File: src/rtl/fifo_uart_drain_pkg.sv
// Shared types and helpers for the FIFO-to-UART drain path.
// Optional even-parity framing is enabled by defining FIFO_UART_PARITY_EN.
`ifndef BIT_DEPTH
`define BIT_DEPTH 8
`endif

package fifo_uart_drain_pkg;

  localparam int unsigned DEF_DATA_W = `BIT_DEPTH;

  typedef enum logic [2:0] {
    ST_IDLE,
    ST_POP,
    ST_LATCH,
    ST_START,
    ST_DATA,
    ST_PARITY,
    ST_STOP
  } state_t;

  function automatic int unsigned nbytes(input int unsigned width);
    return (width + 7) / 8;
  endfunction

endpackage

File: src/rtl/fifo_uart_drain_uart_tx_byte.sv
// One-byte UART transmitter (start, 8 data bits LSB first, stop).
// FIFO_UART_PARITY_EN inserts an even-parity bit before the stop bit.
module uart_tx_byte
  import fifo_uart_drain_pkg::*;
#(
  parameter int unsigned CLKS_PER_BIT = 868
) (
  input  logic       clk,
  input  logic       rst,
  input  logic       start,
  input  logic [7:0] byte_in,
  output logic       done_c,
  output logic       tx
);

  localparam int unsigned CNT_W = (CLKS_PER_BIT > 1) ? $clog2(CLKS_PER_BIT) : 1;
  localparam logic [CNT_W-1:0] CNT_MAX = CNT_W'(CLKS_PER_BIT - 1);

  state_t           state;
  logic [CNT_W-1:0] baud_cnt;
  logic [2:0]       bit_idx;
  logic [7:0]       shreg;
  logic             bit_end;
`ifdef FIFO_UART_PARITY_EN
  logic             parity;
`endif

  assign bit_end = (baud_cnt == CNT_MAX);
  assign done_c  = (state == ST_STOP) && bit_end;

  // start has priority so the next byte can begin on the last stop-bit cycle
  always_ff @(posedge clk or posedge rst) begin
    if (rst) begin
      state    <= ST_IDLE;
      baud_cnt <= '0;
      bit_idx  <= '0;
      shreg    <= '0;
      tx       <= 1'b1;
`ifdef FIFO_UART_PARITY_EN
      parity   <= 1'b0;
`endif
    end else if (start) begin
      state    <= ST_START;
      baud_cnt <= '0;
      bit_idx  <= '0;
      shreg    <= byte_in;
      tx       <= 1'b0;
`ifdef FIFO_UART_PARITY_EN
      parity   <= ^byte_in;
`endif
    end else begin
      baud_cnt <= (state == ST_IDLE || bit_end) ? '0 : CNT_W'(baud_cnt + 1'b1);
      case (state)
        ST_START: begin
          if (bit_end) begin
            state <= ST_DATA;
            tx    <= shreg[0];
          end
        end
        ST_DATA: begin
          if (bit_end) begin
            if (bit_idx == 3'd7) begin
`ifdef FIFO_UART_PARITY_EN
              state <= ST_PARITY;
              tx    <= parity;
`else
              state <= ST_STOP;
              tx    <= 1'b1;
`endif
            end else begin
              bit_idx <= 3'(bit_idx + 3'd1);
              shreg   <= {1'b0, shreg[7:1]};
              tx      <= shreg[1];
            end
          end
        end
`ifdef FIFO_UART_PARITY_EN
        ST_PARITY: begin
          if (bit_end) begin
            state <= ST_STOP;
            tx    <= 1'b1;
          end
        end
`endif
        ST_STOP: begin
          if (bit_end) state <= ST_IDLE;
        end
        default: begin
          state <= ST_IDLE;
          tx    <= 1'b1;
        end
      endcase
    end
  end

endmodule

File: src/rtl/fifo_uart_drain.sv
// Pops FIFO words while enabled and streams them LSB byte first over UART.
// Parity framing (FIFO_UART_PARITY_EN) lives entirely in uart_tx_byte.
module fifo_uart_drain
  import fifo_uart_drain_pkg::*;
#(
  parameter int unsigned CLK_FREQ_HZ = 100000000,
  parameter int unsigned BAUD        = 115200,
  parameter int unsigned DATA_W      = DEF_DATA_W
) (
  input  logic              clk,
  input  logic              rst,
  input  logic              drain_en,
  input  logic              fifo_empty,
  output logic              fifo_rd_en,
  input  logic [DATA_W-1:0] fifo_rd_data,
  output logic              uart_tx,
  output logic              busy
);

  localparam int unsigned CLKS_PER_BIT = CLK_FREQ_HZ / BAUD;
  localparam int unsigned NBYTES       = nbytes(DATA_W);
  localparam int unsigned WORD_W       = NBYTES * 8;
  localparam int unsigned IDX_W        = (NBYTES > 1) ? $clog2(NBYTES) : 1;
  localparam logic [IDX_W-1:0] LAST_IDX = IDX_W'(NBYTES - 1);

  state_t            state;
  logic [WORD_W-1:0] word;
  logic [IDX_W-1:0]  byte_idx;
  logic [IDX_W-1:0]  nxt_idx;
  logic              avail_c;
  logic              more_c;
  logic              start_c;
  logic              done_c;
  logic [7:0]        byte_c;

  assign avail_c = drain_en && !fifo_empty;
  assign more_c  = (byte_idx != LAST_IDX);
  assign nxt_idx = IDX_W'(byte_idx + 1'b1);
  assign start_c = (state == ST_LATCH) || ((state == ST_START) && done_c && more_c);
  // Byte 0 comes straight off the FIFO bus so the start bit lands in the latch cycle
  assign byte_c  = (state == ST_LATCH) ? 8'(fifo_rd_data) : 8'(word >> {nxt_idx, 3'b000});

  // ST_START here means "a byte of the current word is on the line"
  always_ff @(posedge clk or posedge rst) begin
    if (rst) begin
      state      <= ST_IDLE;
      fifo_rd_en <= 1'b0;
      busy       <= 1'b0;
      word       <= '0;
      byte_idx   <= '0;
    end else begin
      fifo_rd_en <= 1'b0;
      case (state)
        ST_IDLE: begin
          if (avail_c) begin
            state      <= ST_POP;
            fifo_rd_en <= 1'b1;
            busy       <= 1'b1;
          end
        end
        ST_POP: state <= ST_LATCH;
        ST_LATCH: begin
          word     <= WORD_W'(fifo_rd_data);
          byte_idx <= '0;
          state    <= ST_START;
        end
        ST_START: begin
          if (done_c) begin
            if (more_c) begin
              byte_idx <= nxt_idx;
            end else if (avail_c) begin
              state      <= ST_POP;
              fifo_rd_en <= 1'b1;
            end else begin
              state <= ST_IDLE;
              busy  <= 1'b0;
            end
          end
        end
        default: begin
          state <= ST_IDLE;
          busy  <= 1'b0;
        end
      endcase
    end
  end

  uart_tx_byte #(
    .CLKS_PER_BIT(CLKS_PER_BIT)
  ) u_tx (
    .clk    (clk),
    .rst    (rst),
    .start  (start_c),
    .byte_in(byte_c),
    .done_c (done_c),
    .tx     (uart_tx)
  );

endmodule

File: config.mk
export PLATFORM = ihp-sg13g2
export DESIGN_NAME = fifo_uart_drain
export DESIGN_NICKNAME = d
export VERILOG_FILES = /design/src/rtl/fifo_uart_drain_pkg.sv /design/src/rtl/fifo_uart_drain_uart_tx_byte.sv /design/src/rtl/fifo_uart_drain.sv
export SDC_FILE = /design/constraint.sdc
export NUM_CORES = 1
export LEC_CHECK = 0
export BUFFER_PORTS_ARGS = -buffer_cell sg13g2_buf_2
export CAP_MARGIN = 20
export CELL_PAD_IN_SITES_DETAIL_PLACEMENT = 0
export CELL_PAD_IN_SITES_GLOBAL_PLACEMENT = 1
export CORE_ASPECT_RATIO = 0.75
export CORE_MARGIN = 22
export CORE_UTILIZATION = 40
export CTS_CLUSTER_SIZE = 6
export DETAILED_ROUTE_END_ITERATION = 10
export GPL_TIMING_DRIVEN = 0
export HOLD_SLACK_MARGIN = 0.15
export PLACE_DENSITY_LB_ADDON = 0.05
export SKIP_LAST_GASP = 1
export SYNTH_ARGS = -nofsm -noshare
export SYNTH_HDL_FRONTEND = slang
export SYNTH_HIERARCHICAL = 1
export SYNTH_SLANG_ARGS = --single-unit
File: constraint.sdc
create_clock -name clk -period 2.35 [get_ports clk]
set_input_delay 0.235 -clock clk [delete_from_list [all_inputs] [get_ports clk]]
set_output_delay 0.235 -clock clk [all_outputs]
set_load 0.05 [all_outputs]
File: ihp-sg13g2_excerpts/config.mk
# Excerpt of ihp-sg13g2/config.mk
# The design's config.mk overrides what is set with ?=.
export DONT_USE_CELLS += \
sg13g2_lgcp_1 \
sg13g2_sighold \
sg13g2_slgcp_1 \
sg13g2_dfrbp_2
export IO_PLACER_V ?= Metal2
export IO_PLACER_H ?= Metal3
export MIN_ROUTING_LAYER    ?= Metal2
export MAX_ROUTING_LAYER    ?= Metal5
File: ihp-sg13g2_excerpts/tech.lef
# Excerpt of ihp-sg13g2/lef/sg13g2_tech.lef
LAYER Metal1
  TYPE ROUTING ;
  DIRECTION HORIZONTAL ;
  PITCH 0.42 ;
  WIDTH 0.16 ;
END Metal1
LAYER Metal2
  TYPE ROUTING ;
  DIRECTION VERTICAL ;
  PITCH 0.48 ;
  WIDTH 0.20 ;
END Metal2
LAYER Metal3
  TYPE ROUTING ;
  DIRECTION HORIZONTAL ;
  PITCH 0.42 ;
  WIDTH 0.20 ;
END Metal3
LAYER Metal4
  TYPE ROUTING ;
  DIRECTION VERTICAL ;
  PITCH 0.48 ;
  WIDTH 0.20 ;
END Metal4
LAYER Metal5
  TYPE ROUTING ;
  DIRECTION HORIZONTAL ;
  PITCH 0.42 ;
  WIDTH 0.20 ;
END Metal5
# Excerpt of ihp-sg13g2/lef/sg13g2_stdcell.lef
SITE CoreSite
  CLASS CORE ;
  SIZE 0.48 BY 3.78 ;
END CoreSite
File: ihp-sg13g2_excerpts/setRC.tcl
# Excerpt of ihp-sg13g2/setRC.tcl
# Resistance in kohm and capacitance in pF, per um of wire. Final timing uses extracted values instead.
set_layer_rc -layer Metal2 -resistance 2.53519E-03 -capacitance 1.69121E-04
set_layer_rc -layer Metal3 -resistance 1.54329E-03 -capacitance 1.82832E-04
set_layer_rc -layer Metal4 -resistance 6.31424E-04 -capacitance 1.66454E-04
set_layer_rc -layer Metal5 -resistance 6.84051E-04 -capacitance 8.57431E-05
set_wire_rc -signal -resistance 2.07259E-03 -capacitance 1.73072E-04
set_wire_rc -clock -resistance 2.48603E-03 -capacitance 1.44812E-04
File: ihp-sg13g2_excerpts/cells.lib
/* An excerpt, not the whole library; the values are those that the flow read. It holds, for a
   selection of cell families, the type with the most instances after synthesis of run 1. Some cells
   of the worst setup path after synthesis of run 1 are included. Some of that path's arcs have
   their delay table, with only the index points near the path's slews and loads. Of an arc's
   conditions, only those that set its delay on the path are kept. Further tables are examples, with
   their first few index points only. Other cells, attributes and tables are omitted. */
/* ihp-sg13g2/lib/sg13g2_stdcell_typ_1p20V_25C.lib */
library (sg13g2_stdcell_typ_1p20V_25C) {
  delay_model : table_lookup;
  capacitive_load_unit (1,pf);
  leakage_power_unit : "1pW";
  time_unit : "1ns";
  voltage_unit : "1V";
  nom_temperature : 25;
  nom_voltage : 1.2;
  operating_conditions (sg13g2_stdcell_typ_1p20V_25C) {
    process : 1;
    temperature : 25;
    voltage : 1.2;
  }
  lu_table_template (TIMING_DELAY_7x7ds1) {
    variable_1 : input_net_transition;
    variable_2 : total_output_net_capacitance;
  }
  power_lut_template (passive_POWER_7x1ds1) {
    variable_1 : input_transition_time;
  }
  cell (sg13g2_and2_1) {
    area : 9.072;
    cell_leakage_power : 137.61;
    pin (X) {
      direction : "output";
      function : "(A*B)";
    }
    pin (A) {
      direction : "input";
      capacitance : 0.00254256;
    }
    pin (B) {
      direction : "input";
      capacitance : 0.00253612;
    }
  }
  cell (sg13g2_and4_1) {
    area : 14.5152;
    pin (X) {
      direction : "output";
      function : "(A*B*C*D)";
      timing () {
        related_pin : "B";
        timing_sense : positive_unate;
        timing_type : combinational;
        cell_rise (TIMING_DELAY_7x7ds1) {
          index_1 ("0.0186, 0.0966");
          index_2 ("0.001, 0.0234, 0.039");
          values ( \
            "0.127583, 0.210797, 0.255763", \
            "0.157046, 0.240545, 0.285983" \
          );
        }
      }
    }
    pin (A) {
      direction : "input";
      capacitance : 0.00236977;
    }
    pin (B) {
      direction : "input";
      capacitance : 0.00249579;
    }
    pin (C) {
      direction : "input";
      capacitance : 0.00249119;
    }
    pin (D) {
      direction : "input";
      capacitance : 0.00249915;
    }
  }
  cell (sg13g2_buf_4) {
    area : 14.5152;
    pin (X) {
      direction : "output";
      function : "A";
      timing () {
        related_pin : "A";
        timing_sense : positive_unate;
        timing_type : combinational;
        cell_fall (TIMING_DELAY_7x7ds1) {
          index_1 ("0.0186, 0.0966");
          index_2 ("0.001, 0.0936");
          values ( \
            "0.0624446, 0.126646", \
            "0.0998451, 0.165055" \
          );
        }
      }
    }
    pin (A) {
      direction : "input";
      capacitance : 0.00370215;
    }
  }
  cell (sg13g2_buf_8) {
    area : 23.5872;
    pin (X) {
      direction : "output";
      function : "A";
      timing () {
        related_pin : "A";
        timing_sense : positive_unate;
        timing_type : combinational;
        cell_fall (TIMING_DELAY_7x7ds1) {
          index_1 ("0.0186, 0.0966");
          index_2 ("0.001, 0.1872, 0.312");
          values ( \
            "0.0630408, 0.128584, 0.164302", \
            "0.100198, 0.166951, 0.202729" \
          );
        }
      }
    }
    pin (A) {
      direction : "input";
      capacitance : 0.00856578;
    }
  }
  cell (sg13g2_dfrbpq_1) {
    area : 48.9888;
    cell_leakage_power : 510.516;
    pin (Q) {
      direction : "output";
      function : "IQ";
      timing () {
        related_pin : "CLK";
        timing_sense : non_unate;
        timing_type : rising_edge;
        cell_rise (TIMING_DELAY_7x7ds1) {
          index_1 ("0.0186, 0.0966");
          index_2 ("0.001, 0.0234");
          values ( \
            "0.156312, 0.221556", \
            "0.193883, 0.259702" \
          );
        }
      }
    }
    pin (CLK) {
      direction : "input";
      capacitance : 0.00276968;
      internal_power () {
        rise_power (passive_POWER_7x1ds1) {
          index_1 ("0.0186, 0.0966, 0.174");
          values ( \
            "0.0110468, 0.0106605, 0.0106869" \
          );
        }
      }
    }
    pin (D) {
      direction : "input";
      capacitance : 0.00141962;
    }
    pin (RESET_B) {
      direction : "input";
      capacitance : 0.00508666;
    }
    ff (IQ,IQN) {
      clear : "RESET_B'";
      clocked_on : "CLK";
      next_state : "D";
    }
  }
  cell (sg13g2_mux2_1) {
    area : 18.144;
    cell_leakage_power : 246.339;
    pin (X) {
      direction : "output";
      function : "(!S*A0)+(S*A1)";
      timing () {
        related_pin : "A1";
        timing_sense : positive_unate;
        timing_type : combinational;
        cell_fall (TIMING_DELAY_7x7ds1) {
          index_1 ("0.0186, 0.0966, 0.174");
          index_2 ("0.001, 0.0234");
          values ( \
            "0.0969935, 0.171768", \
            "0.128675, 0.204437", \
            "0.152699, 0.230586" \
          );
        }
      }
      timing () {
        related_pin : "S";
        timing_sense : positive_unate;
        timing_type : combinational;
        when : "(!A0 * A1)";
        cell_fall (TIMING_DELAY_7x7ds1) {
          index_1 ("0.0186, 0.0966");
          index_2 ("0.001, 0.0234");
          values ( \
            "0.108231, 0.174103", \
            "0.13872, 0.20482" \
          );
        }
      }
    }
    pin (A0) {
      direction : "input";
      capacitance : 0.00278055;
    }
    pin (A1) {
      direction : "input";
      capacitance : 0.00288461;
    }
    pin (S) {
      direction : "input";
      capacitance : 0.00505031;
    }
  }
  cell (sg13g2_nand2b_2) {
    area : 14.5152;
    pin (Y) {
      direction : "output";
      function : "!(!A_N*B)";
      timing () {
        related_pin : "A_N";
        timing_sense : positive_unate;
        timing_type : combinational;
        cell_fall (TIMING_DELAY_7x7ds1) {
          index_1 ("0.0186, 0.0966, 0.174");
          index_2 ("0.001, 0.0468, 0.078");
          values ( \
            "0.0842136, 0.188233, 0.254974", \
            "0.122387, 0.226631, 0.293458", \
            "0.148539, 0.254066, 0.320917" \
          );
        }
      }
    }
    pin (A_N) {
      direction : "input";
      capacitance : 0.00219968;
    }
    pin (B) {
      direction : "input";
      capacitance : 0.00561566;
    }
  }
  cell (sg13g2_nor2_1) {
    area : 7.2576;
    cell_leakage_power : 82.9235;
    pin (Y) {
      direction : "output";
      function : "!(A+B)";
    }
    pin (A) {
      direction : "input";
      capacitance : 0.00304068;
    }
    pin (B) {
      direction : "input";
      capacitance : 0.00291906;
    }
  }
}
# After elaboration in Yosys (flattened, before gate mapping)
# Index checks and enable logic that the tools add are counted.
word_totals:
  register_bits: 39
  input_bits: 12
  out_inout_bits: 3
  wordCells: 91
op_classes:
  add_sub_neg: 3
  n_eq_ne: 18
  shift: 1
  muxes: 39
  bitwise: 1
  reduce_logical: 19
ops:
  columns: ["operator", "count"]
  rows:
  - ["$mux W8", 5]
  - ["$mux W3", 12]
  - ["$mux W10", 2]
  - ["$mux W1", 14]
  - ["$ne A2 B2 Y1 const B", 6]
  - ["$ne A3 B2 Y1 const B", 4]
  - ["$pmux W3 S4", 1]
  - ["$add A10 B1 Y10 const B", 1]
  - ["$eq A10 B10 Y1 const B", 1]
  - ["$eq A3 B2 Y1 const B", 3]
  - ["$eq A3 B3 Y1 const B", 3]
  - ["$pmux W3 S3", 1]
  - ["$reduce_and A3 Y1", 3]
  - ["$shr A8 B4 Y8", 1]
  - ["$logic_not A3 Y1", 2]
  - ["$pmux W1 S3", 2]
  - ["$reduce_bool A2 Y1", 3]
  - ["$reduce_and A5 Y1", 1]
  - ["$logic_and A1 B1 Y1", 4]
  - ["$pmux W1 S2", 2]
  - ["$reduce_and A4 Y1", 1]
  - ["$add A3 B1 Y3 const B", 1]
  - ["$eq A3 B1 Y1 const B", 1]
  - ["$logic_or A1 B1 Y1", 2]
  - ["other kinds (5)", 5]

# Depth between registers and ports, before layout
# Gate-level depths: netlist of run 1.
logic_depth:
  depth_word: 7
  mapped_depth: 7
  ltp_nobuf: 7

# By module
# The synthesis of run 1 kept the hierarchy.
modules_own_cells:
  columns: ["module", "n_inst", "cells_each", "area_per_inst_um2", "seq_area_each_um2"]
  rows:
  - ["uart_tx_byte", 1, 124, 2300.6, 1224.7]
  - ["fifo_uart_drain", 1, 25, 404.6, 196.0]

# Worst setup path after synthesis of run 1
# No wires, ideal clock.
synth_timing:
  path_type: "register to register"
  startpoint: "reg u_tx.baud_cnt[0]"
  endpoint: "reg u_tx.shreg[0]"
  setup_time_ns: 0.122
  arrival_ns: 1.012
  t_required_ns: 2.228
  setup_slack_ns: 1.216
  stages_incl_launch_ff: 8
  path_buffers: 2
  period_less_slack_ns: 1.134
  path_cell_list: "dfrbpq_1 -> and4_1 -> nand4_1 -> buf_4 -> nand2b_2 -> buf_8 -> mux2_1 -> mux2_1"
synth_between:
  elab_chain_cells: 7
  word_cells_on_any_way: 10
  classes_between: "eq/ne (2); mux (1); reduce/logical (7)"
synth_lines:
  columns: ["element", "line", "source"]
  rows:
  - ["start, declared", "fifo_uart_drain_uart_tx_byte.sv:20", "logic [CNT_W-1:0] baud_cnt;"]
  - ["start signal, assigned", "fifo_uart_drain_uart_tx_byte.sv:52", "baud_cnt <= (state == ST_IDLE || bit_end) ? '0 : CNT_W'(baud_cnt + 1'b1);"]
  - ["$eq A10 B10 Y1 *", "fifo_uart_drain_uart_tx_byte.sv:28", "assign bit_end = (baud_cnt == CNT_MAX);"]
  - ["$logic_and A1 B1 Y1", "fifo_uart_drain_uart_tx_byte.sv:29", "assign done_c = (state == ST_STOP) && bit_end;"]
  - ["$logic_and A1 B1 Y1 (2 in series)", "fifo_uart_drain.sv:39", "assign start_c = (state == ST_LATCH) || ((state == ST_START) && done_c && more_c);"]
  - ["$logic_or A1 B1 Y1", "fifo_uart_drain.sv:39", null]
  - ["$ne A2 B2 Y1 (no source line) or $reduce_bool A2 Y1 (tied branches)", null, null]
  - ["$reduce_and A3 Y1 (no source line)", null, null]
  - ["end signal, assigned", "fifo_uart_drain_uart_tx_byte.sv:46", "shreg <= byte_in;"]
  - ["end signal, assigned", "fifo_uart_drain_uart_tx_byte.sv:72", "shreg <= {1'b0, shreg[7:1]};"]
  - ["end, declared", "fifo_uart_drain_uart_tx_byte.sv:22", "logic [7:0] shreg;"]
# Every way passes the cells marked *; elsewhere a longest branch is shown, timed or not.
# A chain may end at the register's enable or synchronous reset.

# Final worst setup path of run 1
layout_timing:
  startpoint: "reg u_tx.baud_cnt[0]"
  endpoint: "reg u_tx.shreg[2]"
# Same word-level chain as after synthesis.

# The excerpt's cells in the synthesized netlist of run 1
synth_cell_usage:
  columns: ["lib_cell", "count", "total_area_um2"]
  rows:
  - ["dfrbpq_1", 29, 1420.7]
  - ["nor2_1", 19, 137.9]
  - ["mux2_1", 17, 308.4]
  - ["and2_1", 13, 117.9]
  - ["and4_1", 2, 29.0]
  - ["nand2b_2", 2, 29.0]
  - ["buf_8", 1, 23.6]
  - ["buf_4", 1, 14.5]
  - ["other types (22)", 65, 624.1]
  - ["all cells", 149, 2705.2]

# Cell delays on the worst setup path before layout of run 1
# No wires, ideal clock.
synth_launch:
  path_type: "register to register"
  launch_clk_at_ns: 0.0000
synth_arcs:
  columns: ["lib_cell", "arc", "edges", "in_slew_ns", "fanout", "output_load_pF", "arc_delay_ns"]
  rows:
  - ["dfrbpq_1", "CLK to Q", "rise to rise", 0.0000, 6, 0.0194, 0.2008]
  - ["and4_1", "B to X", "rise to rise", 0.0878, 1, 0.0031, 0.1616]
  - ["nand4_1", "B to Y", "rise to fall", 0.0398, 1, 0.0036, 0.0987]
  - ["buf_4", "A to X", "fall to fall", 0.0813, 9, 0.0246, 0.1091]
  - ["nand2b_2", "A_N to Y", "fall to fall", 0.0354, 2, 0.0134, 0.1207]
  - ["buf_8", "A to X", "fall to fall", 0.0574, 10, 0.0440, 0.0968]
  - ["mux2_1", "S to X", "fall to fall", 0.0330, 1, 0.0028, 0.1193]
  - ["mux2_1", "A1 to X", "fall to fall", 0.0352, 1, 0.0014, 0.1052]
synth_capture:
  arrival_ns: 1.0120
  t_required_ns: 2.2282
  setup_slack_ns: 1.2162

==> results.sh, run 1 <==
export IMPL_regArea_um2=1420
export IMPL_wl_per_cell_um=22.8
export IMPL_antenna_found_initial=0
export IMPL_multiInputGateArea_um2=1170
export IMPL_die_x_um=139
export IMPL_tap_cells=0
export IMPL_final_setup_viol_count=0
export IMPL_synth_area_um2=2710
export IMPL_metal4_length_um=9
export IMPL_pre_cts_slack_ns=0.758
export IMPL_grt_first_pass_wirelength_um=6900
export IMPL_holdBufCountCts=0
export IMPL_dieHeight_um=115
export IMPL_ys_seq_elements=29
export IMPL_synth_area_per_cell_um2=18.2
export IMPL_dpl_cell_area_um2=2900
export IMPL_stdcell_area_um2=3050
export IMPL_route_vias_total=1026
export IMPL_crit_path_start_kind="flip-flop"
export IMPL_grt_max_degree=9
export IMPL_gp_congestion=0.488
export IMPL_grtUsageTotal_pct=3.90
export IMPL_cts_setup_buffers=0
export IMPL_wl_metal3_um=1920
export IMPL_clock_fmax_ghz=0.623
export IMPL_cts_tree="done"
export IMPL_ir_worst_vdd_v=0.00207
export IMPL_cts_max_path_buffers=2
export IMPL_grt_pass1_vias=1149
export IMPL_syn_inst=149
export IMPL_worstPathMaxFanout=8
export IMPL_cp_num_buf_inv=4
export IMPL_fin_ws_ns=0.745
export IMPL_fp_coreArea_um2=6430
export IMPL_drt_iter0_markers=48
export IMPL_dieArea_um2=16000
export IMPL_hold_viol_final=0
export IMPL_port_buffers=14
export IMPL_relSlewSlack_pct=90.3
export IMPL_timing_final_crit_share_pct=68.3
export IMPL_initial_core_util_pct=42.0
export IMPL_syn_to_final_growth_pct=12.8
export IMPL_io_pins=15
export IMPL_wl_metal2_um=2290
export IMPL_rsz0062_at_grt="no"
export IMPL_antenna_left=0
export IMPL_syn_num_nets=161
export IMPL_cp_arrival_ns=1.70
export IMPL_status="finished clean"
export IMPL_place_hpwl_um=3260
export IMPL_cts_resized=0
export IMPL_drc=0
export IMPL_dr_pass1_iters=3
export IMPL_overflow=0
export IMPL_cp_cell_sequence="and4_1 > nand4_1 > buf_4 > buf_1 > nand2b_2 > buf_8 > buf_1 > mux2_1 > mux2_1"
export IMPL_synth_flop_cell="dfrbpq_1"
export IMPL_critPathCaptureType="flip-flop"
export IMPL_drt_total_wl_um=4210
export IMPL_cp_required_ns=2.45
export IMPL_drv_fanout=0
export IMPL_hold_path_class="in -> reg"
export IMPL_synth_cell_type_count=30
export IMPL_critPathKind="reg -> reg"
export IMPL_nFillCells=387
export IMPL_cellLeakagePower_nw=224
export IMPL_drv_cap=0
export IMPL_finalSetupTns_ns=0
export IMPL_whs_ns=0.223
export IMPL_clkSinkCount=29
export IMPL_powerDensity_nw_per_um2=320
export IMPL_cts_buffers=9
export IMPL_cpLargestDelayFamily="buffers and inverters"
export IMPL_cts_root_buf="buf_4"
export IMPL_layout_drive_gt1_share_pct=17.8
export IMPL_clk_latency_ns=0.22
export IMPL_critPathSlowestCell="dfrbpq_1"
export IMPL_fin_skew_ns=0.00572
export IMPL_cts_htree_levels=3
export IMPL_slew_viol_final=0
export IMPL_placementRows=18
export IMPL_yosysWarnings=4
export IMPL_vias_per_cell=5.55
export IMPL_tightest_slew_ns=0.243
export IMPL_clk_pin_slew_worst_paths_ns=0.04
export IMPL_ys_seq_area_share_pct=52.5
export IMPL_diodes=0
export IMPL_fin_nets=196
export IMPL_finalCriticalPeriod_ns=1.60
export IMPL_slowest_delay_ns=0.24
[registers in the layout, summed over array words and instances, names as in the netlist]
register / cells
u_tx/baud_cnt: 10
u_tx/shreg: 8
u_tx/bit_idx: 3
u_tx/state: 3
state: 2
busy: 1
fifo_rd_en: 1
u_tx/tx: 1
[layout make-up]
type,instances,share of cell area (%)
repair buffers,24,6.54
plain buffers,3,1.49
multi-input cells,105,38.3
clock inverters,3,0.535
inverters,12,2.32
clock buffers,9,4.28
flip-flops and latches,29,46.6
[worst register-to-register path: stages, from the launching register on]
cell and delay [ns]:
dfrbpq_1 0.24, and4_1 0.18, nand4_1 0.11, buf_4 0.10, buf_1 0.13, nand2b_2 0.16
buf_8 0.09, buf_1 0.19, mux2_1 0.18, mux2_1 0.11
[kinds of logic (layout without fill, tap and decap cells)]
| kind of cell | Yosys count | count (layout) | synth area share, % |
|---|---|---|---|
| AND/OR/NAND/NOR | 66 | 66 | 21.7 |
| multiplexers | 18 | 18 | 12.1 |
| flip-flops | 29 | 29 | 52.5 |
| AO/OA/AOI/OAI | 11 | 11 | 4.02 |
| XOR/XNOR | 10 | 10 | 5.37 |
| buffers and inverters | 15 | 51 | 4.29 |
[cell usage after synthesis (2+ instances only)]
cell      number  area share [%]
a21oi_1        2            0.67
xnor2_1        4             2.1
inv_1         11             2.2
nand2b_2       2             1.1
dfrbpq_1      29              53
and2_1        13             4.4
xor2_1         6             3.2
nor3_1         3             1.0
nor2b_1        3             1.0
mux2_1        17              11
o21ai_1        6             2.0
and4_1         2             1.1
nand2_1       11             3.0
nand2b_1       2            0.67
nand4_1        2            0.80
a22oi_1        2            0.80
nand3_1        3             1.0
nor2_1        19             5.1
[cell usage in the layout, fill, tap and decap left out]
master    Yosys  routed
dfrbpq_1     29      29
buf_1         1      11
and2_1       13      13
nor3_1        3       3
nand2b_2      2       2
nor2_2        1       1
nor4_1        1       1
nand3_1       3       3
nand4_1       2       2
inv_4         1       1
buf_8         1       1
nor2b_2       1       1
mux2_1       17      17
xor2_1        6       6
xnor2_1       4       4
nand2_1      11      11
inv_1        11      14
and3_2        1       1
buf_2         0      14
nand2b_1      2       2
and4_1        2       2
buf_4         1      10
a22oi_1       2       2
a21oi_1       2       2
nand2_2       1       1
mux2_2        1       1
or3_1         1       1
o21ai_1       6       6
nor2b_1       3       3
nor2_1       19      19
a221oi_1      1       1
[report_power, final]
| group | switching (mW) | internal [mW] |
|---|---|---|
| clock network | 0.116 | 0.143 |
| logic | 0.0129 | 0.0180 |
| registers | 0.00539 | 0.680 |
| total | 0.134 | 0.841 |
[path summary, 6_finish.rpt]
path                            cells after the start                  startpoint  slack [ns]                           to
max in group asynchronous                           4                         rst        1.66  u_tx/bit_idx[1]$_DFFE_PP0P_
worst min register to register                      2   u_tx/shreg[7]$_DFFE_PP0P_        0.30    u_tx/shreg[7]$_DFFE_PP0P_
worst min-delay path                                3                  fifo_empty        0.22         fifo_rd_en$_DFF_PP0_
worst max register to register                      9  u_tx/baud_cnt[0]$_DFF_PP0_        0.75    u_tx/shreg[2]$_DFFE_PP0P_
min in group asynchronous                           2                         rst        0.30         fifo_rd_en$_DFF_PP0_
worst max-delay path                                9  u_tx/baud_cnt[0]$_DFF_PP0_        0.75    u_tx/shreg[2]$_DFFE_PP0P_
[metal layers]
layer,track usage (%),vias up,share of wire (%)
Metal2,9.67,435,54
Metal3,6.31,2,45
Metal4,0,0,0.21
Metal5,0,-,0
Metal1,-,589,-
[through the flow]
stage	power (mW)	util, %	instances
final	0.975	47.4	185
after floorplan	0.710	-	149
after global placement	0.721	44.0	163
after detailed placement	0.723	45.1	173
after global routing	1.01	47.4	185
after CTS	0.982	47.4	185
Power figures use the tool's default switching activity.
==> inputs of run 2 (changes only) <==
--- a/config.mk
+++ b/config.mk
@@ -5,6 +5,7 @@
 export SDC_FILE = /design/constraint.sdc
 export NUM_CORES = 1
 export LEC_CHECK = 0
+export ABC_AREA = 1
 export BUFFER_PORTS_ARGS = -buffer_cell sg13g2_buf_2
 export CAP_MARGIN = 20
 export CELL_PAD_IN_SITES_DETAIL_PLACEMENT = 0
==> constraint.sdc (replaced) <==
create_clock -name clk -period 1.32 [get_ports clk]
set_input_delay 0.132 -clock clk [delete_from_list [all_inputs] [get_ports clk]]
set_output_delay 0.132 -clock clk [all_outputs]
set_load 0.05 [all_outputs]
==> run 2 against run 1 <==
First-iteration DRC count grew 54%; sequential share of layout area shrank 3.2 points; final cell count up 30%; core utilization is 0.38 points lower; combinational power increased by 95%; die area grew 2.9%; clock power rose by 81%; wire length rose by 8.4%; flip-flop and latch count unchanged; critical path type unchanged; clock skew is 0.00055 ns lower; final area increased by 7.4%; register-to-register slack got worse by 0.62 ns.
==> results.sh, run 2 <==
export IMPL_fin_ws_ns=0.124
export IMPL_crit_path_start_kind="flip-flop"
export IMPL_dr_pass1_iters=4
export IMPL_ir_worst_vdd_v=0.00349
export IMPL_cellLeakagePower_nw=246
export IMPL_antenna_left=0
export IMPL_drt_total_wl_um=4570
export IMPL_route_vias_total=1271
export IMPL_fp_coreArea_um2=6960
export IMPL_final_common_cell="nand2_1"
export IMPL_port_buffers=14
export IMPL_final_setup_viol_count=0
export IMPL_drc=0
export IMPL_cp_required_ns=1.41
export IMPL_metal4_length_um=96
export IMPL_clkSinkCount=29
export IMPL_timing_final_crit_share_pct=90.6
export IMPL_r2r_start="state[1]$_DFFE_PP0P_"
export IMPL_place_hpwl_um=3450
export IMPL_syn_inst=199
export IMPL_placementRows=19
export IMPL_largest_reg_flops=10
export IMPL_synth_common_cells="nand2_1 (41), dfrbpq_1 (29), inv_1 (25)"
export IMPL_dieHeight_um=117
export IMPL_tightest_slew_ns=0.230
export IMPL_io_pins=15
export IMPL_yosys_cell_count_top_type="nand2_1"
export IMPL_switching_share_pct=14.5
export IMPL_rsz0062_at_grt="no"
export IMPL_ys_seq_elements=29
export IMPL_synth_area_per_cell_um2=14.2
export IMPL_grt_first_pass_wirelength_um=7530
export IMPL_dpl_cell_area_um2=3020
export IMPL_grt_pass1_vias=1344
export IMPL_fin_nets=252
export IMPL_initial_core_util_pct=40.6
export IMPL_drt_iter0_markers=74
export IMPL_regMostFlops="u_tx/baud_cnt"
export IMPL_nFillCells=432
export IMPL_diodes=0
export IMPL_fin_skew_ns=0.00517
export IMPL_clock_fmax_ghz=0.836
export IMPL_hold_viol_final=0
export IMPL_multiInputGateArea_um2=1180
export IMPL_antenna_found_initial=0
export IMPL_hold_path_class="in -> async"
export IMPL_clk_latency_ns=0.22
export IMPL_synth_flop_cell="dfrbpq_1"
export IMPL_layout_drive_gt1_share_pct=21.6
export IMPL_clk_pin_slew_worst_paths_ns=0.04
export IMPL_grt_max_degree=9
export IMPL_synth_area_top_cells="dfrbpq_1 (50%), nand2_1 (11%), o21ai_1 (6.1%), inv_1 (4.8%), nor2b_1 (4.2%)"
export IMPL_relSlewSlack_pct=90.8
export IMPL_reg2reg_depth=10
export IMPL_pre_cts_slack_ns=-0.256
export IMPL_power_switching_mw=0.244
export IMPL_die_x_um=141
export IMPL_syn_to_final_growth_pct=16.0
export IMPL_powerDensity_nw_per_um2=514
export IMPL_tap_cells=0
export IMPL_slew_viol_final=0
export IMPL_stdcell_area_um2=3280
export IMPL_drv_cap=0
export IMPL_dp_cells=223
export IMPL_wl_metal3_um=2130
export IMPL_cts_htree_levels=3
export IMPL_worstPathMaxFanout=8
export IMPL_syn_num_nets=211
export IMPL_synth_cell_type_count=19
export IMPL_reg2reg_to="u_tx/shreg[6]$_DFFE_PP0P_"
export IMPL_p_comb_share_pct=3.6
export IMPL_vias_per_cell=5.27
export IMPL_wl_per_cell_um=19.0
export IMPL_r2r_slack_ns=0.12
export IMPL_synth_largest_area_cell="dfrbpq_1"
export IMPL_whs_ns=0.197
export IMPL_status="finished clean"
export IMPL_overflow=0
export IMPL_finalSetupTns_ns=0
export IMPL_cp_arrival_ns=1.29
export IMPL_regArea_um2=1420
export IMPL_cts_buffers=9
export IMPL_cts_max_path_buffers=2
export IMPL_drv_fanout=0
export IMPL_synth_top_area_share_pct=50.3
export IMPL_synth_area_um2=2830
export IMPL_yosysWarnings=4
export IMPL_final_cell_mix="nand2_1 (41), dfrbpq_1 (29), inv_1 (28)"
export IMPL_power_internal_mw=1.44
export IMPL_wl_metal2_um=2350
export IMPL_grtUsageTotal_pct=4.19
export IMPL_finalCriticalPeriod_ns=1.20
export IMPL_cts_root_buf="buf_4"
export IMPL_largest_registers="u_tx/baud_cnt (10), u_tx/shreg (8)"
export IMPL_critPathCaptureType="flip-flop"
export IMPL_ys_seq_area_share_pct=50.3
export IMPL_gp_congestion=0.493
export IMPL_power_frac_seq_pct=68.6
export IMPL_cts_tree="done"
export IMPL_critPathKind="reg -> reg"
export IMPL_power_frac_clock_pct=27.8
export IMPL_dieArea_um2=16500
export IMPL_final_cells=241
run 2: changes by cell type in the layout (fill, tap and decap cells not counted), moves of 10 or more:
| cell | before | now |
|---|---|---|
| mux2_1 | 17 | 0 |
| nand2_1 | 11 | 41 |
| o21ai_1 | 6 | 19 |
| and2_1 | 13 | 0 |
| inv_1 | 14 | 28 |
| nor2b_1 | 3 | 13 |
run 2: what timing repair did:
item	4_1_cts	5_1_grt
gates resized for setup	3	4
pin swaps	1	1
gates cloned	0	0
endpoints found under the setup margin	9	12
hold endpoints to repair	3	0
hold buffers	4	0
setup buffers	1	1
run 2: worst max-delay path by stage:
stage                                from                        end  slack (ns)
6_report             state[1]$_DFFE_PP0P_  u_tx/shreg[6]$_DFFE_PP0P_        0.12
2_1_floorplan  u_tx/baud_cnt[0]$_DFF_PP0_           busy$_DFFE_PP0P_        0.33
5_1_grt              state[1]$_DFFE_PP0P_  u_tx/shreg[6]$_DFFE_PP0P_       0.002
4_1_cts              state[1]$_DFFE_PP0P_  u_tx/shreg[2]$_DFFE_PP0P_        0.02
3_5_place_dp         state[1]$_DFFE_PP0P_  u_tx/shreg[6]$_DFFE_PP0P_       -0.26
3_3_place_gp   u_tx/baud_cnt[0]$_DFF_PP0_           busy$_DFFE_PP0P_        0.12
run 2: cells by family after synthesis:
logic type             share of synthesized area, %
DFF                                            50.3
AOI/OAI and AO/OA                              8.67
buffers and inverters                          8.41
and+or+nand+nor                                32.6
run 2: worst max-delay path: stages, from the launching register on:
cell,delay [ns]
dfrbpq_1,0.20
inv_1,0.07
nor2_2,0.09
buf_8,0.10
buf_2,0.12
buf_1,0.12
buf_2,0.14
nand2_1,0.07
o21ai_1,0.06
nand2_2,0.07
o21ai_1,0.04
run 2: area by class of cell:
cell class / instances / area share, %
buffer: 3 / 1.66
timing repair buffer: 30 / 8.97
clock buffer: 9 / 3.99
sequential: 29 / 43.4
multi-input combinational: 136 / 35.9
clock inverter: 3 / 0.498
inverter: 31 / 5.59
run 2: power by group through the flow:
stage	sequential (mW)	combinational, mW	clock (mW)
2_1_floorplan	1.17	0.0293	0
3_5_place_dp	1.17	0.0545	0
4_1_cts	1.15	0.0617	0.486
6_report	1.16	0.0603	0.468
3_3_place_gp	1.17	0.0493	0
5_1_grt	1.15	0.0676	0.525
run 2: metal layers:
layer / GRT usage (%) / up-vias / share of wire, %
Metal1: - / 731 / -
Metal2: 9.73 / 532 / 51
Metal3: 7.29 / 8 / 47
Metal4: 0 / 0 / 2.1
Metal5: 0 / - / 0
run 2: per-stage QoR:
step	util, %	power [mW]
6_report	47.1	1.68
3_3_place_gp	42.4	1.22
4_1_cts	46.7	1.70
5_1_grt	47.1	1.75
2_1_floorplan	-	1.20
3_5_place_dp	43.4	1.22
==> inputs of run 3 (changes only) <==
--- a/config.mk
+++ b/config.mk
@@ -5,7 +5,7 @@
 export SDC_FILE = /design/constraint.sdc
 export NUM_CORES = 1
 export LEC_CHECK = 0
-export ABC_AREA = 1
+export ABC_AREA = 0
 export BUFFER_PORTS_ARGS = -buffer_cell sg13g2_buf_2
 export CAP_MARGIN = 20
 export CELL_PAD_IN_SITES_DETAIL_PLACEMENT = 0
@@ -21,5 +21,4 @@
 export SKIP_LAST_GASP = 1
 export SYNTH_ARGS = -nofsm -noshare
 export SYNTH_HDL_FRONTEND = slang
-export SYNTH_HIERARCHICAL = 1
 export SYNTH_SLANG_ARGS = --single-unit
==> run 3 against run 2 <==
Highest routed layer unchanged; largest power group unchanged; first-iteration DRC count up 1.4%; clock power decreased by 2%; critical path type unchanged; core utilization grew 3.3 points; non-clock buffer count is 14 higher; synthesized cell count shrank 23%.
==> results.sh, run 3 <==
export IMPL_status="finished clean"
export IMPL_cp_cell_sequence="buf_1 > buf_1 > nor3_2 > a21oi_2 > buf_4 > buf_2 > o21ai_1"
export IMPL_syn_inst=153
export IMPL_cp_required_ns=1.40
export IMPL_critPathCaptureType="flip-flop"
export IMPL_synth_flop_cell="dfrbpq_1"
export IMPL_final_setup_viol_count=0
export IMPL_power_switching_mw=0.279
export IMPL_tightest_slew_ns=0.240
export IMPL_slowest_delay_ns=0.18
export IMPL_initial_core_util_pct=41.3
export IMPL_timing_final_crit_share_pct=88.5
export IMPL_overflow=0
export IMPL_cts_tree="done"
export IMPL_slew_viol_final=0
export IMPL_switching_share_pct=14.9
export IMPL_hold_viol_final=0
export IMPL_cellLeakagePower_nw=207
export IMPL_route_vias_total=1169
export IMPL_critPathSlowestCell="nor3_2"
export IMPL_largest_registers="u_tx.baud_cnt (10), u_tx.shreg (8)"
export IMPL_wl_metal2_um=2170
export IMPL_power_frac_clock_pct=24.6
export IMPL_holdPathStages=4
export IMPL_syn_to_final_growth_pct=21.9
export IMPL_finalPower_mw=1.87
export IMPL_fp_coreArea_um2=6300
export IMPL_final_cell_mix="dfrbpq_1 (29), buf_1 (20), nor2_1 (16), buf_2 (16)"
export IMPL_fin_nets=217
export IMPL_finalCriticalPeriod_ns=1.17
export IMPL_synth_area_um2=2600
export IMPL_worstPathMaxFanout=8
export IMPL_synth_largest_area_cell="dfrbpq_1"
export IMPL_antenna_left=0
export IMPL_grt_first_pass_wirelength_um=7060
export IMPL_yosys_cell_count_top_type="dfrbpq_1"
export IMPL_metal4_length_um=38
export IMPL_drv_cap=0
export IMPL_io_pins=15
export IMPL_ys_seq_elements=29
export IMPL_fin_ws_ns=0.152
export IMPL_dr_pass1_iters=4
export IMPL_dieHeight_um=114
export IMPL_whs_ns=0.181
export IMPL_tap_cells=0
export IMPL_clkSinkCount=29
export IMPL_drt_iter0_markers=75
export IMPL_synth_area_per_cell_um2=17.0
export IMPL_grt_pass1_vias=1221
export IMPL_powerDensity_nw_per_um2=589
export IMPL_cts_root_buf="buf_4"
export IMPL_placementRows=18
export IMPL_final_common_cell="dfrbpq_1"
export IMPL_clock_fmax_ghz=0.856
export IMPL_reg2reg_depth=7
export IMPL_dieArea_um2=15600
export IMPL_ir_worst_vdd_v=0.00500
export IMPL_cts_max_path_buffers=2
export IMPL_cts_htree_levels=3
export IMPL_place_hpwl_um=3130
export IMPL_cp_arrival_ns=1.25
export IMPL_vias_per_cell=5.67
export IMPL_crit_path_frequent_cell="buf_1"
export IMPL_p_comb_share_pct=6.5
export IMPL_antenna_found_initial=0
export IMPL_port_buffers=14
export IMPL_syn_num_nets=165
export IMPL_rsz0062_at_grt="no"
export IMPL_relSlewSlack_pct=90.4
export IMPL_drt_total_wl_um=4330
export IMPL_hold_path_class="in -> reg"
export IMPL_synth_common_cells="dfrbpq_1 (29), nor2_1 (16), nand2_1 (12), nor2b_1 (12)"
export IMPL_drv_fanout=0
export IMPL_clk_pin_slew_worst_paths_ns=0.03
export IMPL_diodes=0
export IMPL_power_frac_seq_pct=68.9
export IMPL_finalSetupTns_ns=0
export IMPL_drc=0
export IMPL_yosysWarnings=1
export IMPL_ys_seq_area_share_pct=54.6
export IMPL_synth_cell_type_count=27
export IMPL_wl_per_cell_um=21.0
export IMPL_cts_buffers=9
export IMPL_regMostFlops="u_tx.baud_cnt"
export IMPL_synth_area_top_cells="dfrbpq_1 (55%), nor2_1 (4.5%), nor2b_1 (4.2%), a21oi_1 (3.8%), o21ai_1 (3.8%)"
export IMPL_clk_latency_ns=0.22
export IMPL_synth_top_area_share_pct=54.6
export IMPL_layout_drive_gt1_share_pct=15.5
export IMPL_critPathKind="reg -> reg"
export IMPL_pre_cts_slack_ns=-0.0365
export IMPL_wl_metal3_um=2110
export IMPL_power_internal_mw=1.59
export IMPL_fin_skew_ns=0.00223
export IMPL_crit_path_start_kind="flip-flop"
export IMPL_stdcell_area_um2=3170
export IMPL_die_x_um=137
export IMPL_dpl_cell_area_um2=2800
export IMPL_grtUsageTotal_pct=4.28
export IMPL_gp_congestion=0.490
export IMPL_grt_max_degree=9
export IMPL_largest_reg_flops=10
## run 3: changes by cell type after synthesis, moves of 6 or more
cell / change
nand3_1: -6
inv_1: -17
nand2_1: -29
o21ai_1: -8
xor2_1: +6
nand2_2: -8
## run 3: worst paths after layout
| check | start | to | slack [ns] |
|---|---|---|---|
| max | u_tx.state[1]$_DFFE_PP0P_ | u_tx.shreg[6]$_DFFE_PP0P_ | 0.15 |
| max in group asynchronous | rst | busy$_DFFE_PP0P_ | 0.80 |
| min in group asynchronous | rst | u_tx.state[0]$_DFFE_PP0P_ | 0.43 |
| min | fifo_rd_data[0] | u_tx.shreg[0]$_DFFE_PP0P_ | 0.18 |
| max reg2reg | u_tx.state[1]$_DFFE_PP0P_ | u_tx.shreg[6]$_DFFE_PP0P_ | 0.15 |
| min reg2reg | u_tx.shreg[2]$_DFFE_PP0P_ | u_tx.shreg[2]$_DFFE_PP0P_ | 0.29 |
## run 3: metal layers
layer   vias to the layer above  part of all wire (%)  GRT usage, %
Metal1                      639                     -             -
Metal2                      517                    50          9.84
Metal3                       13                    49          7.59
Metal4                        0                  0.88             0
Metal5                        -                     0             0
## run 3: worst max-delay path: cells and delay by family (launching register included)
kind	cells	cell delay [ns]
AOI/OAI and AO/OA	2	0.24
and+or+nand+nor	1	0.18
DFF	1	0.17
buffers and inverters	4	0.45
## run 3: final cells by class
cell class	instances	area (um^2)
buffer	6	50.8
clock buffer	9	131
clock inverter	3	16.3
fill	391	3130
inverter	8	43.5
multi-input combinational	110	1100
sequential	29	1420
timing repair buffer	41	415
## run 3: cells by family (layout without fill, tap and decap cells)
family                 after synthesis  after routing  synth area share, %
AND/OR/NAND/NOR                     70             70                 24.1
AO/OA/AOI/OAI                       27             27                 10.0
flip-flops                          29             29                 54.6
buffers and inverters               14             67                 3.62
multiplexers                         3              3                 2.09
XOR/XNOR                            10             10                 5.58
## run 3: per-stage QoR
| step | utilization (%) | std cells |
|---|---|---|
| 2_1_floorplan | - | 153 |
| 6_report | 50.3 | 206 |
| 3_5_place_dp | 44.5 | 177 |
| 3_3_place_gp | 43.3 | 167 |
| 4_1_cts | 49.5 | 200 |
| 5_1_grt | 50.3 | 206 |
## run 3: timing repair
item / CTS / global route
hold buffers: 9 / 0
setup endpoints to repair: 5 / 15
setup buffers: 2 / 6
endpoints found under the hold margin: 8 / 0
gates resized for setup: 1 / 1
pin swaps: 1 / 2
## run 3: power by group through the flow
stage | Sequential [mW] | Combinational [mW] | Clock [mW]
final | 1.29 | 0.121 | 0.460
after global routing | 1.29 | 0.141 | 0.518
after CTS | 1.29 | 0.122 | 0.480
after detailed placement | 1.30 | 0.104 | 0
after global placement | 1.30 | 0.0979 | 0
after floorplan | 1.29 | 0.0772 | 0
